**config.mk**
```make
export PLATFORM = ihp-sg13g2
export DESIGN_NAME = avalon_st_packet_gen_flat
export DESIGN_NICKNAME = d
export VERILOG_FILES = /design/src/rtl/avalon_st_packet_gen_if.sv /design/src/rtl/avalon_st_packet_gen.sv /design/src/flat_wrapper.sv
export SDC_FILE = /design/constraint.sdc
export NUM_CORES = 1
export LEC_CHECK = 0
export BUFFER_PORTS_ARGS = -buffer_cell sg13g2_buf_4
export CAP_MARGIN = 20
export CORE_MARGIN = 35
export CORE_UTILIZATION = 30
export CTS_CLUSTER_DIAMETER = 60
export DETAILED_ROUTE_END_ITERATION = 12
export SLEW_MARGIN = 20
export SYNTH_ARGS = -nofsm -noshare
export SYNTH_HDL_FRONTEND = slang
export SYNTH_SLANG_ARGS = --single-unit
```
**constraint.sdc**
```tcl
create_clock -name clk -period 2.04 [get_ports clk]
set_input_delay 0.306 -clock clk [delete_from_list [all_inputs] [get_ports clk]]
set_output_delay 0.306 -clock clk [all_outputs]
set_load 0.01 [all_outputs]
```
**src/rtl/avalon_st_packet_gen_if.sv**
```systemverilog
// Avalon-ST source/sink bundle: data, valid, sop, eop and empty from the source,
// with rdy returned by the sink (readyLatency 0).
interface avalon_st_if #(
    parameter int DATA_WIDTH  = 32,
    parameter int EMPTY_WIDTH = (DATA_WIDTH / 8 > 1) ? $clog2(DATA_WIDTH / 8) : 1
);
    logic [DATA_WIDTH-1:0]  data;
    logic                   valid;
    logic                   sop;
    logic                   eop;
    logic [EMPTY_WIDTH-1:0] empty;
    logic                   rdy;

    modport master (output data, valid, sop, eop, empty, input rdy);
    modport slave  (input data, valid, sop, eop, empty, output rdy);
endinterface

```
**src/rtl/avalon_st_packet_gen.sv**
```systemverilog
// Avalon-ST packet generator: emits ceil(len/bytes) beats of seed+k with sop/eop/empty.
// Define PKT_GEN_BUBBLE_EN to insert one idle cycle after every accepted non-eop beat.
module avalon_st_packet_gen #(
    parameter int DATA_WIDTH  = 32,
    parameter int EMPTY_WIDTH = (DATA_WIDTH / 8 > 1) ? $clog2(DATA_WIDTH / 8) : 1
) (
    input  logic                  clk,
    input  logic                  rst,
    input  logic                  start,
    input  logic [15:0]           pkt_len_bytes,
    input  logic [DATA_WIDTH-1:0] seed,
    avalon_st_if.master           gen_out,
    output logic                  busy,
    output logic                  pkt_done,
    output logic                  len_err,
    output logic                  start_ignored,
    output logic [15:0]           pkt_count
);
    localparam int BYTES = DATA_WIDTH / 8;

    if ((DATA_WIDTH % 8) != 0 || DATA_WIDTH < 8) begin : g_bad_width
        $error("DATA_WIDTH must be a non-zero multiple of 8");
    end

    typedef enum logic {IDLE, SENDING} state_t;

    state_t                 state_q, state_d;
    logic [DATA_WIDTH-1:0]  seed_q, seed_d;
    logic [15:0]            beat_idx_q, beat_idx_d;
    logic [15:0]            last_idx_q, last_idx_d;
    logic [EMPTY_WIDTH-1:0] empty_q, empty_d;
    logic                   valid_q, valid_d;
    logic                   pkt_done_q, pkt_done_d;
    logic                   len_err_q, len_err_d;
    logic                   start_ignored_q, start_ignored_d;
    logic [15:0]            pkt_count_q, pkt_count_d;

    logic [16:0] beats_calc;
    logic [15:0] len_rem;
    logic        last_beat;
    logic        xfer;

    // Last beat index and eop empty count are precomputed at start so the
    // beat path only needs an equality compare.
    always_comb begin
        beats_calc = (17'(pkt_len_bytes) + 17'(BYTES - 1)) / 17'(BYTES);
        len_rem    = pkt_len_bytes % 16'(BYTES);
        last_beat  = (beat_idx_q == last_idx_q);
        xfer       = valid_q & gen_out.rdy;
    end

    always_comb begin
        state_d         = state_q;
        seed_d          = seed_q;
        beat_idx_d      = beat_idx_q;
        last_idx_d      = last_idx_q;
        empty_d         = empty_q;
        valid_d         = valid_q;
        pkt_done_d      = 1'b0;
        len_err_d       = 1'b0;
        start_ignored_d = 1'b0;
        pkt_count_d     = pkt_count_q;

        case (state_q)
            IDLE: begin
                valid_d = 1'b0;
                if (start) begin
                    if (pkt_len_bytes == 16'd0) begin
                        len_err_d = 1'b1;
                    end else begin
                        state_d    = SENDING;
                        seed_d     = seed;
                        beat_idx_d = 16'd0;
                        last_idx_d = 16'(beats_calc - 17'd1);
                        empty_d    = (len_rem == 16'd0) ? '0
                                                        : EMPTY_WIDTH'(16'(BYTES) - len_rem);
                        valid_d    = 1'b1;
                    end
                end
            end
            SENDING: begin
                // Any start here, including one coincident with the eop beat, is dropped.
                start_ignored_d = start;
                if (xfer) begin
                    if (last_beat) begin
                        state_d     = IDLE;
                        valid_d     = 1'b0;
                        pkt_done_d  = 1'b1;
                        pkt_count_d = pkt_count_q + 16'd1;
                    end else begin
                        beat_idx_d = beat_idx_q + 16'd1;
`ifdef PKT_GEN_BUBBLE_EN
                        valid_d    = 1'b0;
`else
                        valid_d    = 1'b1;
`endif
                    end
                end else begin
                    valid_d = 1'b1;
                end
            end
            default: state_d = IDLE;
        endcase
    end

    always_ff @(posedge clk) begin
        if (rst) begin
            state_q         <= IDLE;
            seed_q          <= '0;
            beat_idx_q      <= '0;
            last_idx_q      <= '0;
            empty_q         <= '0;
            valid_q         <= 1'b0;
            pkt_done_q      <= 1'b0;
            len_err_q       <= 1'b0;
            start_ignored_q <= 1'b0;
            pkt_count_q     <= '0;
        end else begin
            state_q         <= state_d;
            seed_q          <= seed_d;
            beat_idx_q      <= beat_idx_d;
            last_idx_q      <= last_idx_d;
            empty_q         <= empty_d;
            valid_q         <= valid_d;
            pkt_done_q      <= pkt_done_d;
            len_err_q       <= len_err_d;
            start_ignored_q <= start_ignored_d;
            pkt_count_q     <= pkt_count_d;
        end
    end

    // Payload fields are forced to zero whenever no beat is presented.
    assign gen_out.valid = valid_q;
    assign gen_out.data  = valid_q ? (seed_q + DATA_WIDTH'(beat_idx_q)) : '0;
    assign gen_out.sop   = valid_q & (beat_idx_q == 16'd0);
    assign gen_out.eop   = valid_q & last_beat;
    assign gen_out.empty = (valid_q & last_beat) ? empty_q : '0;

    assign busy          = (state_q == SENDING);
    assign pkt_done      = pkt_done_q;
    assign len_err       = len_err_q;
    assign start_ignored = start_ignored_q;
    assign pkt_count     = pkt_count_q;
endmodule

```
**src/flat_wrapper.sv**
```systemverilog
// flat-port wrapper written by rule: the top's interface ports become plain ports
module avalon_st_packet_gen_flat 
#(
    parameter int DATA_WIDTH  = 32,
    parameter int EMPTY_WIDTH = (DATA_WIDTH / 8 > 1) ? $clog2(DATA_WIDTH / 8) : 1
)
  (clk, rst, start, pkt_len_bytes, seed, busy, pkt_done, len_err, start_ignored, pkt_count, gen_out_data, gen_out_valid, gen_out_sop, gen_out_eop, gen_out_empty, gen_out_rdy);
  avalon_st_if #(.DATA_WIDTH(DATA_WIDTH), .EMPTY_WIDTH(EMPTY_WIDTH)) gen_out_i ();
  input  logic clk;
  input  logic rst;
  input  logic start;
  input  logic [15:0] pkt_len_bytes;
  input  logic [DATA_WIDTH-1:0] seed;
  output logic busy;
  output logic pkt_done;
  output logic len_err;
  output logic start_ignored;
  output logic [15:0] pkt_count;
  output wire logic [$bits(gen_out_i.data)-1:0] gen_out_data;
  output wire logic [$bits(gen_out_i.valid)-1:0] gen_out_valid;
  output wire logic [$bits(gen_out_i.sop)-1:0] gen_out_sop;
  output wire logic [$bits(gen_out_i.eop)-1:0] gen_out_eop;
  output wire logic [$bits(gen_out_i.empty)-1:0] gen_out_empty;
  input wire logic [$bits(gen_out_i.rdy)-1:0] gen_out_rdy;
  assign gen_out_data = gen_out_i.data;
  assign gen_out_valid = gen_out_i.valid;
  assign gen_out_sop = gen_out_i.sop;
  assign gen_out_eop = gen_out_i.eop;
  assign gen_out_empty = gen_out_i.empty;
  assign gen_out_i.rdy = gen_out_rdy;
  avalon_st_packet_gen #(.DATA_WIDTH(DATA_WIDTH), .EMPTY_WIDTH(EMPTY_WIDTH)) u_core (.clk(clk), .rst(rst), .start(start), .pkt_len_bytes(pkt_len_bytes), .seed(seed), .gen_out(gen_out_i), .busy(busy), .pkt_done(pkt_done), .len_err(len_err), .start_ignored(start_ignored), .pkt_count(pkt_count));
endmodule
```
==> results by group, run 1 <==
Outcome
  • Run status: finished with violations
  • Failing checks: fanout limit, setup timing

Synth
  • Post-synthesis cell area: 10000 µm²
  • Leading post-synthesis cells by cell area: dfrbpq_1 41%, nand2_1 7.7%, xnor2_1 7.7%, nor2_1 7.1%, a21oi_1 5.0%
  • Synthesized netlist cell count: 687
  • Yosys warns: 1
  • Post-synth top area share: 0.414
  • Synth cell types: 34
  • Post-synth top cells: 107 x nand2_1, 99 x nor2_1, 85 x dfrbpq_1
  • Post-synthesis sequential area ratio: 0.414
  • Ys flop type: dfrbpq_1
  • Most common cell in the netlist: nand2_1
  • Synth Register Bits: 85
  • Syn_area_per_cell: 14.6 µm²
  • Yosys top cell by area: dfrbpq_1

Layout
  • Synth-to-layout area growth: 35.3%
  • Share of post-route cells with drive strength above 1: 0.201
  • Final instance area: 13600 µm²
  • Final Non-Filler Cells: 971
  • Ant. Diodes: 0
  • Final core utilization: 0.419
  • Post-layout net count: 1014

Routing
  • DR top layer: Metal4
  • Antenna Violating Nets Remaining: 0
  • Vias/cell: 5.36
  • Drt pass-1 iters: 4
  • Wl on Metal2: 13200 µm
  • WL Metal4: 417 µm
  • Detailed Route Iter0 Violations: 237
  • Residual DRC: 0
  • Vias: 5204
  • Metal3 Wirelength: 10900 µm
  • Routed WL: 24600 µm
  • Routed WL per cell: 25.3 µm

Clocking
  • Hold buffer count at CTS: 0
  • Max Root-Sink Buffers: 2
  • TritonCTS Sinks: 85
  • Worst skew pair latency: 300 ps
  • CTS HTree Levels: 4
  • Root buffer cell: buf_8
  • Clk pin slew, worst setup/hold paths: 30 ps
  • CTS tree: done
  • Num CTS Buffers: 17

Worst setup path
  • Slowest cell on crit path: dfrbpq_2
  • Startpoint Class: register
  • Crit path top cell by count: a21oi_2
  • CP Capture Type: primary output
  • Critical path peak fanout: 3
  • Worst Path Buf+Inv: 3
  • Crit path cell chain: xnor2_1, a21oi_2, nand4_1, buf_2, a21o_1, a21oi_2, nand4_1, buf_1, o21ai_1, a21oi_2, buf_4
  • Delay of the slowest critical-path stage: 190 ps
  • Crit path required time: 1730 ps
  • Worst setup path class: register to primary output
  • Crit path DAT: 1780 ps
  • Crit-path leading delay family: compound AO/OA/AOI/OAI gates

Global route
  • Vias in the first global route: 5373
  • Initial antenna violation count: 0
  • Total global routing track utilization: 0.0505
  • First-pass GRT wire length: 36900 µm
  • Largest net degree at the start of global routing: 17
  • Gr ovfl total: 0

STA
  • Final number of max-transition violations: 0
  • Fin. Hold Viols: 0
  • Fin crit share: 1.02
  • Final critical-path required period: 2080 ps
  • Relative slew slack: 0.867
  • # setup viols final: 10
  • Fin Hold WS: 162 ps
  • Final worst clock skew: 7.30 ps
  • Worst Max-Slew Pin Slew: 333 ps
  • Setup_tns: -215 ps
  • Setup repair after global routing missed its margin: yes
  • Max-fanout violation count: 1
  • Final worst slack: -43.0 ps
  • Fmax: 480 MHz

Floorplan
  • Tapcells: 0
  • Die Ht: 253 µm
  • Chip Width: 253 µm
  • CORE AREA: 32500 µm²
  • Core Rows: 47
  • Initial Util: 0.309
  • Die ar.: 64000 µm²
  • I/O Pins: 109

Placement
  • GP Congestion: 0.521
  • Post-DP HPWL: 20100 µm
  • Dpl cell area: 12200 µm²
  • Placed cells: 906
  • Port Buffer Count: 108

Run
  • Max-Cap Viols: 0

Power and ir drop
  • Max IR drop VDD: 16.9 mV
  • P per Cell Area: 331 nW/µm²
  • P_leak: 1260 nW

Hold path
  • Hold WC Path Type: input pin to register
==> cell usage in the layout (no fill, tap or decap), types with 11 or more instances in the layout <==
cell      Yosys  layout
dfrbpq_2      0      11
buf_2        14      16
nand2_1     107     100
inv_1        14      25
xnor2_1      53      53
nor2_1       99      93
buf_16        0      16
o21ai_1      22      22
nand4_1      19      19
dfrbpq_1     85      74
nor3_1       26      22
xor2_1       33      33
and2_1       28      25
buf_4         5     105
nand3_1      21      21
buf_1        24      94
a21oi_1      55      48
tiehi         1      85
==> final timing paths <==
kind / from / to / slack [ps] / cells past startpoint
max reg2reg: u_core.beat_idx_q[9] / u_core.pkt_count[10] / 210 / 10
min: start / u_core.start_ignored / 160 / 2
max: u_core.beat_idx_q[5] / gen_out_data[29] / -40 / 11
min reg2reg: u_core.last_idx_q[14] / u_core.last_idx_q[14] / 290 / 1
==> worst register-to-register path: stages (launching register included) <==
cell,delay (ps)
dfrbpq_1,210
buf_2,130
xnor2_1,110
nand4_1,140
nor4_2,200
nand3_1,190
buf_1,190
nor3_1,230
nand3_1,140
xor2_1,120
nor2_1,50
==> sequential cells by signal (all words and copies together), names as in the netlist, 2 cells and up <==
name	cells
u_core.seed_q	32
u_core.beat_idx_q	16
u_core.pkt_count	16
u_core.last_idx_q	15
u_core.empty_q	2
==> repair_timing <==
item / CTS / global route
setup endpoints to repair: 26 / 31
resized for setup: 43 / 25
hold endpoints to repair: 0 / 0
pin swaps: 25 / 32
setup buffers: 27 / 14
==> power by group <==
group	total, W	switching, W	internal [W]
logic	0.000368	0.000200	0.000168
clock network	0.00176	0.000569	0.00119
registers	0.00237	0.0000374	0.00234
==> final cells by class <==
class	count	area, µm²
clock buffers	17	749
clock inverters	11	59.9
fillers	2038	18900
inverters	14	76.2
multi-input cells	535	5350
flip-flops and latches	85	4180
tie cells	85	617
repair buffers	224	2560
==> logic make-up after synthesis <==
family	share of synthesized area
muxes	0.00903
xor gates and xnor gates	0.124
and+or+nand+nor	0.291
DFF	0.414
AOI/OAI and AO/OA	0.0948
buffers and inverters	0.0659
other	0.000722
==> per-stage QoR <==
step	worst slack, ps	total power, W
finish	-43.0	0.00450
global route	-225	0.00465
CTS	-58.3	0.00452
detailed placement	70.0	0.00274
global placement	93.2	0.00274
floorplan	322	0.00257
==> routing by layer <==
metal   track usage  vias up
Metal5            0        -
Metal4            0        0
Metal3       0.0828       69
Metal2        0.123     2321
Metal1            -     2814
Note: power is estimated with default switching activity, not from simulation.
==> run 2: changes to the inputs <==
--- a/config.mk
+++ b/config.mk
@@ -11,6 +11,7 @@
 export CORE_UTILIZATION = 30
 export CTS_CLUSTER_DIAMETER = 60
 export DETAILED_ROUTE_END_ITERATION = 12
+export PLACE_DENSITY_LB_ADDON = 0.15
 export SLEW_MARGIN = 20
 export SYNTH_ARGS = -nofsm -noshare
 export SYNTH_HDL_FRONTEND = slang
==> run 2 against run 1 <==
- the flow still finishes with violations (fanout limit, setup timing)
- final cell count up 0.51%
- critical path depth down 1
- global-route usage up 0.16 points
- utilization up 0.23 points
- fmax down 0.56%
- first-iteration DRC count down 20%
==> results by group, run 2 (synthesis results as in run 1) <==
Outcome
  • Run status: finished with violations
  • Failing checks: fanout limit, setup timing

Routing
  • Vias/cell: 5.30
  • Antenna Violating Nets Remaining: 0
  • Routed WL per cell: 25.8 µm
  • Residual DRC: 0
  • Drt pass-1 iters: 4
  • Detailed Route Iter0 Violations: 189
  • Routed WL: 25200 µm
  • Vias: 5169

Layout
  • Commonest non-fill, non-tap cell in the layout: buf_4
  • Storage cell area: 4190 µm²
  • Ant. Diodes: 0
  • Most frequent cells in the layout: 102 x buf_4, 101 x nand2_1, 96 x buf_1
  • Fill cells: 2057
  • Multi-input gate area: 5320 µm²
  • Synth-to-layout area growth: 36.1%
  • Largest Register: u_core.seed_q
  • Post-layout net count: 1019
  • Share of post-route cells with drive strength above 1: 0.204
  • Largest register FFs: 32

Global route
  • Metal4 Use GR: 0
  • Total global routing track utilization: 0.0521
  • Routing usage on Metal3: 0.0864
  • Gr ovfl total: 0
  • Largest net degree at the start of global routing: 17
  • First-pass GRT wire length: 37900 µm
  • Initial antenna violation count: 0
  • Gr busiest metal: Metal2
  • Vias in the first global route: 5509
  • Metal2 Track Usage GR: 0.126

Hold path
  • Hold WC Path Type: input pin to register

STA
  • Worst Max-Slew Pin Slew: 315 ps
  • Setup repair after global routing missed its margin: yes
  • Fin. Hold Viols: 0
  • Max-fanout violation count: 1
  • Fin Hold WS: 172 ps
  • Final worst slack: -54.8 ps
  • Final critical-path required period: 2090 ps
  • Setup_tns: -351 ps
  • Fin crit share: 1.03
  • Final number of max-transition violations: 0
  • Fmax: 477 MHz
  • # setup viols final: 14
  • Relative slew slack: 0.874
  • Final worst clock skew: 2.02 ps

Clocking
  • Root buffer cell: buf_8
  • CTS HTree Levels: 4
  • TritonCTS Sinks: 85
  • Max Root-Sink Buffers: 2
  • CTS tree: done
  • Worst skew pair latency: 300 ps
  • Clk pin slew, worst setup/hold paths: 30 ps
  • Num CTS Buffers: 17

Worst setup path
  • Delay of the slowest critical-path stage: 220 ps
  • CP Capture Type: primary output
  • Worst setup path class: register to primary output
  • Crit path cell chain: a22oi_1, o21ai_1, nand4_1, a21o_2, a21oi_2, nand4_1, buf_2, or3_1, a21oi_2, buf_8
  • Startpoint Class: register
  • Crit path required time: 1730 ps
  • Crit-path leading delay family: compound AO/OA/AOI/OAI gates
  • Worst Path Buf+Inv: 2
  • Crit path DAT: 1790 ps
  • Slowest cell on crit path: a21o_2
  • Critical path peak fanout: 3

Power and ir drop
  • Design Power: 0.00453 W
  • P_leak: 1250 nW
  • Max IR drop VDD: 7.64 mV
  • P per Cell Area: 331 nW/µm²

Placement
  • Pre-CTS setup slack: 62.5 ps
  • Port Buffer Count: 108
  • Post-DP HPWL: 20300 µm
  • GP Congestion: 0.515

Floorplan
  • Die ar.: 64000 µm²
  • Die Ht: 253 µm
  • Core Rows: 47
  • CORE AREA: 32500 µm²
  • I/O Pins: 109
  • Initial Util: 0.309
  • Chip Width: 253 µm
  • Tapcells: 0

Run
  • Max-Cap Viols: 0
-- run 2: worst reg2reg max path: stages (launching register included) --
cell	delay (ps)
dfrbpq_1	260
xnor2_1	130
nand4_1	160
nor4_2	240
nand3_1	130
buf_4	110
buf_2	120
nor3_1	220
nand3_1	150
xor2_1	120
nor2_1	50
-- run 2: through the flow --
stage          instance area, µm²  utilization  cells
5_1_grt                     13700        0.421    976
4_1_cts                     13500        0.414    967
6_report                    13700        0.421    976
3_3_place_gp                12200        0.375    897
3_5_place_dp                12200        0.375    897
2_1_floorplan               10700            -    771
-- run 2: routing by layer --
layer | wire (µm) | up-vias
Metal1 | - | 2839
Metal2 | 13900 | 2283
Metal3 | 11200 | 47
Metal4 | 178 | 0
Metal5 | 0 | -
-- run 2: power by group --
group	total, W	switching (W)	internal, W
combinational	0.000376	0.000199	0.000177
clock	0.00177	0.000580	0.00119
sequential	0.00238	0.0000412	0.00234
total	0.00453	0.000820	0.00370
-- run 2: repair_timing --
item	4_1_cts	5_1_grt
setup buffers	42	54
endpoints found under the setup margin	26	35
hold buffers	0	0
pin swaps	23	29
gates resized for setup	37	30
endpoints found under the hold margin	0	0
-- run 2: final timing paths --
kind,startpoint,to,slack (ps),depth (start not counted)
worst max-delay path,u_core.seed_q[0],gen_out_data[29],-50,10
worst min-delay path,start,u_core.start_ignored,170,2
worst max register to register,u_core.beat_idx_q[10],u_core.pkt_count[10],240,10
worst min register to register,u_core.last_idx_q[14],u_core.last_idx_q[14],290,1
-- run 2: final cells by class --
cell class	count	area share
clock inverters	11	0.00438
inverters	14	0.00570
multi-input cells	535	0.389
flip-flops and latches	85	0.306
repair buffers	229	0.195
clock buffers	17	0.0548
tie cells	85	0.0451
==> run 3: changes to the inputs <==
--- a/config.mk
+++ b/config.mk
@@ -5,6 +5,7 @@
 export SDC_FILE = /design/constraint.sdc
 export NUM_CORES = 1
 export LEC_CHECK = 0
+export ABC_AREA = 1
 export BUFFER_PORTS_ARGS = -buffer_cell sg13g2_buf_4
 export CAP_MARGIN = 20
 export CORE_MARGIN = 35
==> run 3 against run 2 <==
- the flow still finishes with violations (fanout limit, setup timing)
- area after synthesis is 2.7% lower
- sequential power hardly changed
- synthesized cell count is 8.2% higher
- die area is 2.0% lower
- clock skew is 8.9 ps higher
- critical path depth is 13 higher
- register-to-register slack worse by 400 ps
- global-route usage hardly changed
- clock power hardly changed
- fmax is 16% lower
- final cell count is 21% higher
- sequential share of layout area is 3.7 points lower
- critical path type unchanged
- critical endpoint is now gen_out_data[31]
- largest power group unchanged
==> results by group, run 3 <==
Outcome
  • Run status: finished with violations
  • Failing checks: fanout limit, setup timing

Layout
  • Commonest non-fill, non-tap cell in the layout: buf_1
  • Largest Register: u_core.seed_q
  • Largest register FFs: 32
  • Most frequent cells in the layout: 206 x buf_1, 118 x inv_1, 97 x buf_4
  • Final instance area: 15500 µm²
  • Final core utilization: 0.485
  • Share of post-route cells with drive strength above 1: 0.249
  • Ant. Diodes: 0
  • Post-layout net count: 1222
  • Fill cells: 2004
  • Synth-to-layout area growth: 58.7%

STA
  • Final worst clock skew: 10.9 ps
  • Final critical-path required period: 2510 ps
  • Relative slew slack: 0.891
  • Fin crit share: 1.23
  • Setup_tns: -7660 ps
  • Setup repair after global routing missed its margin: yes
  • Final worst slack: -466 ps
  • Worst Max-Slew Pin Slew: 274 ps
  • # setup viols final: 24
  • Fin. Hold Viols: 0
  • Max-fanout violation count: 1
  • Final number of max-transition violations: 0
  • Fmax: 399 MHz

Power and ir drop
  • Int Power: 0.00386 W
  • Psw: 0.000871 W
  • Max IR drop VDD: 6.86 mV
  • P_leak: 1120 nW
  • P per Cell Area: 305 nW/µm²
  • Sequential share of power: 0.504
  • Clock Power Share: 0.370
  • Comb power frac: 0.126
  • Switching Fraction: 0.184

Hold path
  • Hold_sp: rst
  • Hold WC Path Type: input pin to register

Run
  • Max-Cap Viols: 0

Clocking
  • Max Root-Sink Buffers: 2
  • TritonCTS Sinks: 85
  • Worst skew pair latency: 300 ps
  • CTS HTree Levels: 4
  • CTS tree: done
  • Num CTS Buffers: 17
  • Clk pin slew, worst setup/hold paths: 30 ps
  • Root buffer cell: buf_8

Global route
  • Gr ovfl total: 0
  • Largest net degree at the start of global routing: 17
  • First-pass GRT wire length: 37400 µm
  • Total global routing track utilization: 0.0522
  • Vias in the first global route: 6065
  • Initial antenna violation count: 0

Floorplan
  • Core Rows: 47
  • CORE AREA: 32000 µm²
  • I/O Pins: 109
  • Die Ht: 251 µm
  • Initial Util: 0.306
  • Die ar.: 62800 µm²
  • Tapcells: 0
  • Chip Width: 251 µm

Synth
  • Yosys warns: 1
  • Most common cell in the netlist: inv_1
  • Post-synth top cells: 116 x inv_1, 108 x nand2_1, 89 x a21oi_1
  • Ys flop type: dfrbpq_1
  • Post-synth top area share: 0.426
  • Synthesized netlist cell count: 743
  • Post-synthesis cell area: 9770 µm²
  • Leading post-synthesis cells by cell area: dfrbpq_1 43%, a21oi_1 8.3%, nand2_1 8.0%, inv_1 6.5%, nor2_1 5.8%
  • Post-synthesis sequential area ratio: 0.426
  • Synth Register Bits: 85
  • Syn_area_per_cell: 13.2 µm²
  • Synth cell types: 32
  • Yosys top cell by area: dfrbpq_1

Routing
  • Routed WL per cell: 21.1 µm
  • Metal3 Wirelength: 12100 µm
  • Vias/cell: 4.79
  • Routed WL: 24900 µm
  • Antenna Violating Nets Remaining: 0
  • Drt pass-1 iters: 4
  • Residual DRC: 0
  • Detailed Route Iter0 Violations: 171
  • Wl on Metal2: 12600 µm
  • WL Metal4: 114 µm
  • Vias: 5643

Worst setup path
  • Crit path cell chain: nand2_2, inv_2, a21oi_2, nand2_2, nand3_1, nand2_2, nand2_2, nand2_2, nand3_1, nand2_1, nand3_1, nand2_1, nand3_1, nand2_2, nand2_2, nand2_2, nand3_1, nor3_2, buf_8, nand2_2, nand2_2, nor2b_2, buf_8
  • Crit path required time: 1730 ps
  • Slowest cell on crit path: dfrbpq_2
  • Crit path top cell by count: nand2_2
  • Worst setup path class: register to primary output
  • CP Capture Type: primary output
  • Delay of the slowest critical-path stage: 180 ps
  • Startpoint Class: register
  • Critical path peak fanout: 7
  • Worst R2R Start: u_core.beat_idx_q[0]
  • Critical path origin: u_core.beat_idx_q[0]
  • Crit path DAT: 2200 ps
  • R2r setup slk: -160 ps

Placement
  • Dpl cell area: 13300 µm²
  • Pre-CTS setup slack: -323 ps
  • Port Buffer Count: 108
  • GP Congestion: 0.525
  • Post-DP HPWL: 20100 µm
run 3: cell count changes after synthesis, sizes merged, moves of 6 or more:
cell and change:
buf -22, xnor2 -31, nor4 -6, inv +105, xor2 -18, and2 -22, nand4 -13, nor3 +17
o21ai +40, a21oi +32
run 3: through the flow:
stage / hold slack, ps / std cells / power [W]
6_report: 182 / 1179 / 0.00473
2_1_floorplan: 269 / 827 / 0.00267
4_1_cts: 165 / 1163 / 0.00465
3_3_place_gp: 282 / 1089 / 0.00287
3_5_place_dp: 287 / 1089 / 0.00287
5_1_grt: 168 / 1179 / 0.00490
run 3: final cells by class:
type	count	area, µm²	share of cell area
clock inverters	11	59.9	0.00386
multi-input cells	508	5030	0.324
clock buffers	17	749	0.0483
tie cells	85	617	0.0398
inverters	119	688	0.0443
repair buffers	354	4200	0.271
flip-flops and latches	85	4170	0.269
run 3: cell families (layout without fill, tap and decap cells):
group / after synthesis / in the layout / synth area share
buffers and inverters: 149 / 501 / 0.0980
DFF: 85 / 85 / 0.426
AOI/OAI and AO/OA: 159 / 159 / 0.150
xor gates and xnor gates: 37 / 37 / 0.0549
and+or+nand+nor: 312 / 312 / 0.271
other: 1 / 85 / 0.000743
run 3: power groups by stage:
stage	Clock, W	Sequential (W)	Combinational [W]
global placement	0	0.00240	0.000469
detailed placement	0	0.00240	0.000471
CTS	0.00178	0.00238	0.000487
finish	0.00175	0.00238	0.000597
floorplan	0	0.00240	0.000275
global route	0.00185	0.00239	0.000656
run 3: what timing repair did:
action / CTS / global route
pin swaps: 20 / 31
hold buffers: 0 / 0
resized for setup: 48 / 97
endpoints found under the setup margin: 29 / 96
setup buffers: 48 / 49
run 3: worst max-delay path: cells and delay by family (launching register included):
family / cells / cell delay [ps]
compound gates: 1 / 80
buf+inv: 3 / 240
flops: 1 / 180
simple gates: 19 / 1400
run 3: final timing paths:
check	cells after the start	endpoint
worst max-delay path	23	gen_out_data[31]
worst min-delay path	2	u_core.pkt_count[8]
worst min register to register	2	u_core.empty_q[0]
worst max register to register	27	u_core.beat_idx_q[15]
run 3: layer usage:
layer / global-route usage / vias up / part of all wire
Metal5: 0 / - / 0
Metal3: 0.0963 / 38 / 0.49
Metal1: - / 3235 / -
Metal2: 0.114 / 2370 / 0.51
Metal4: 0 / 0 / 0.0046
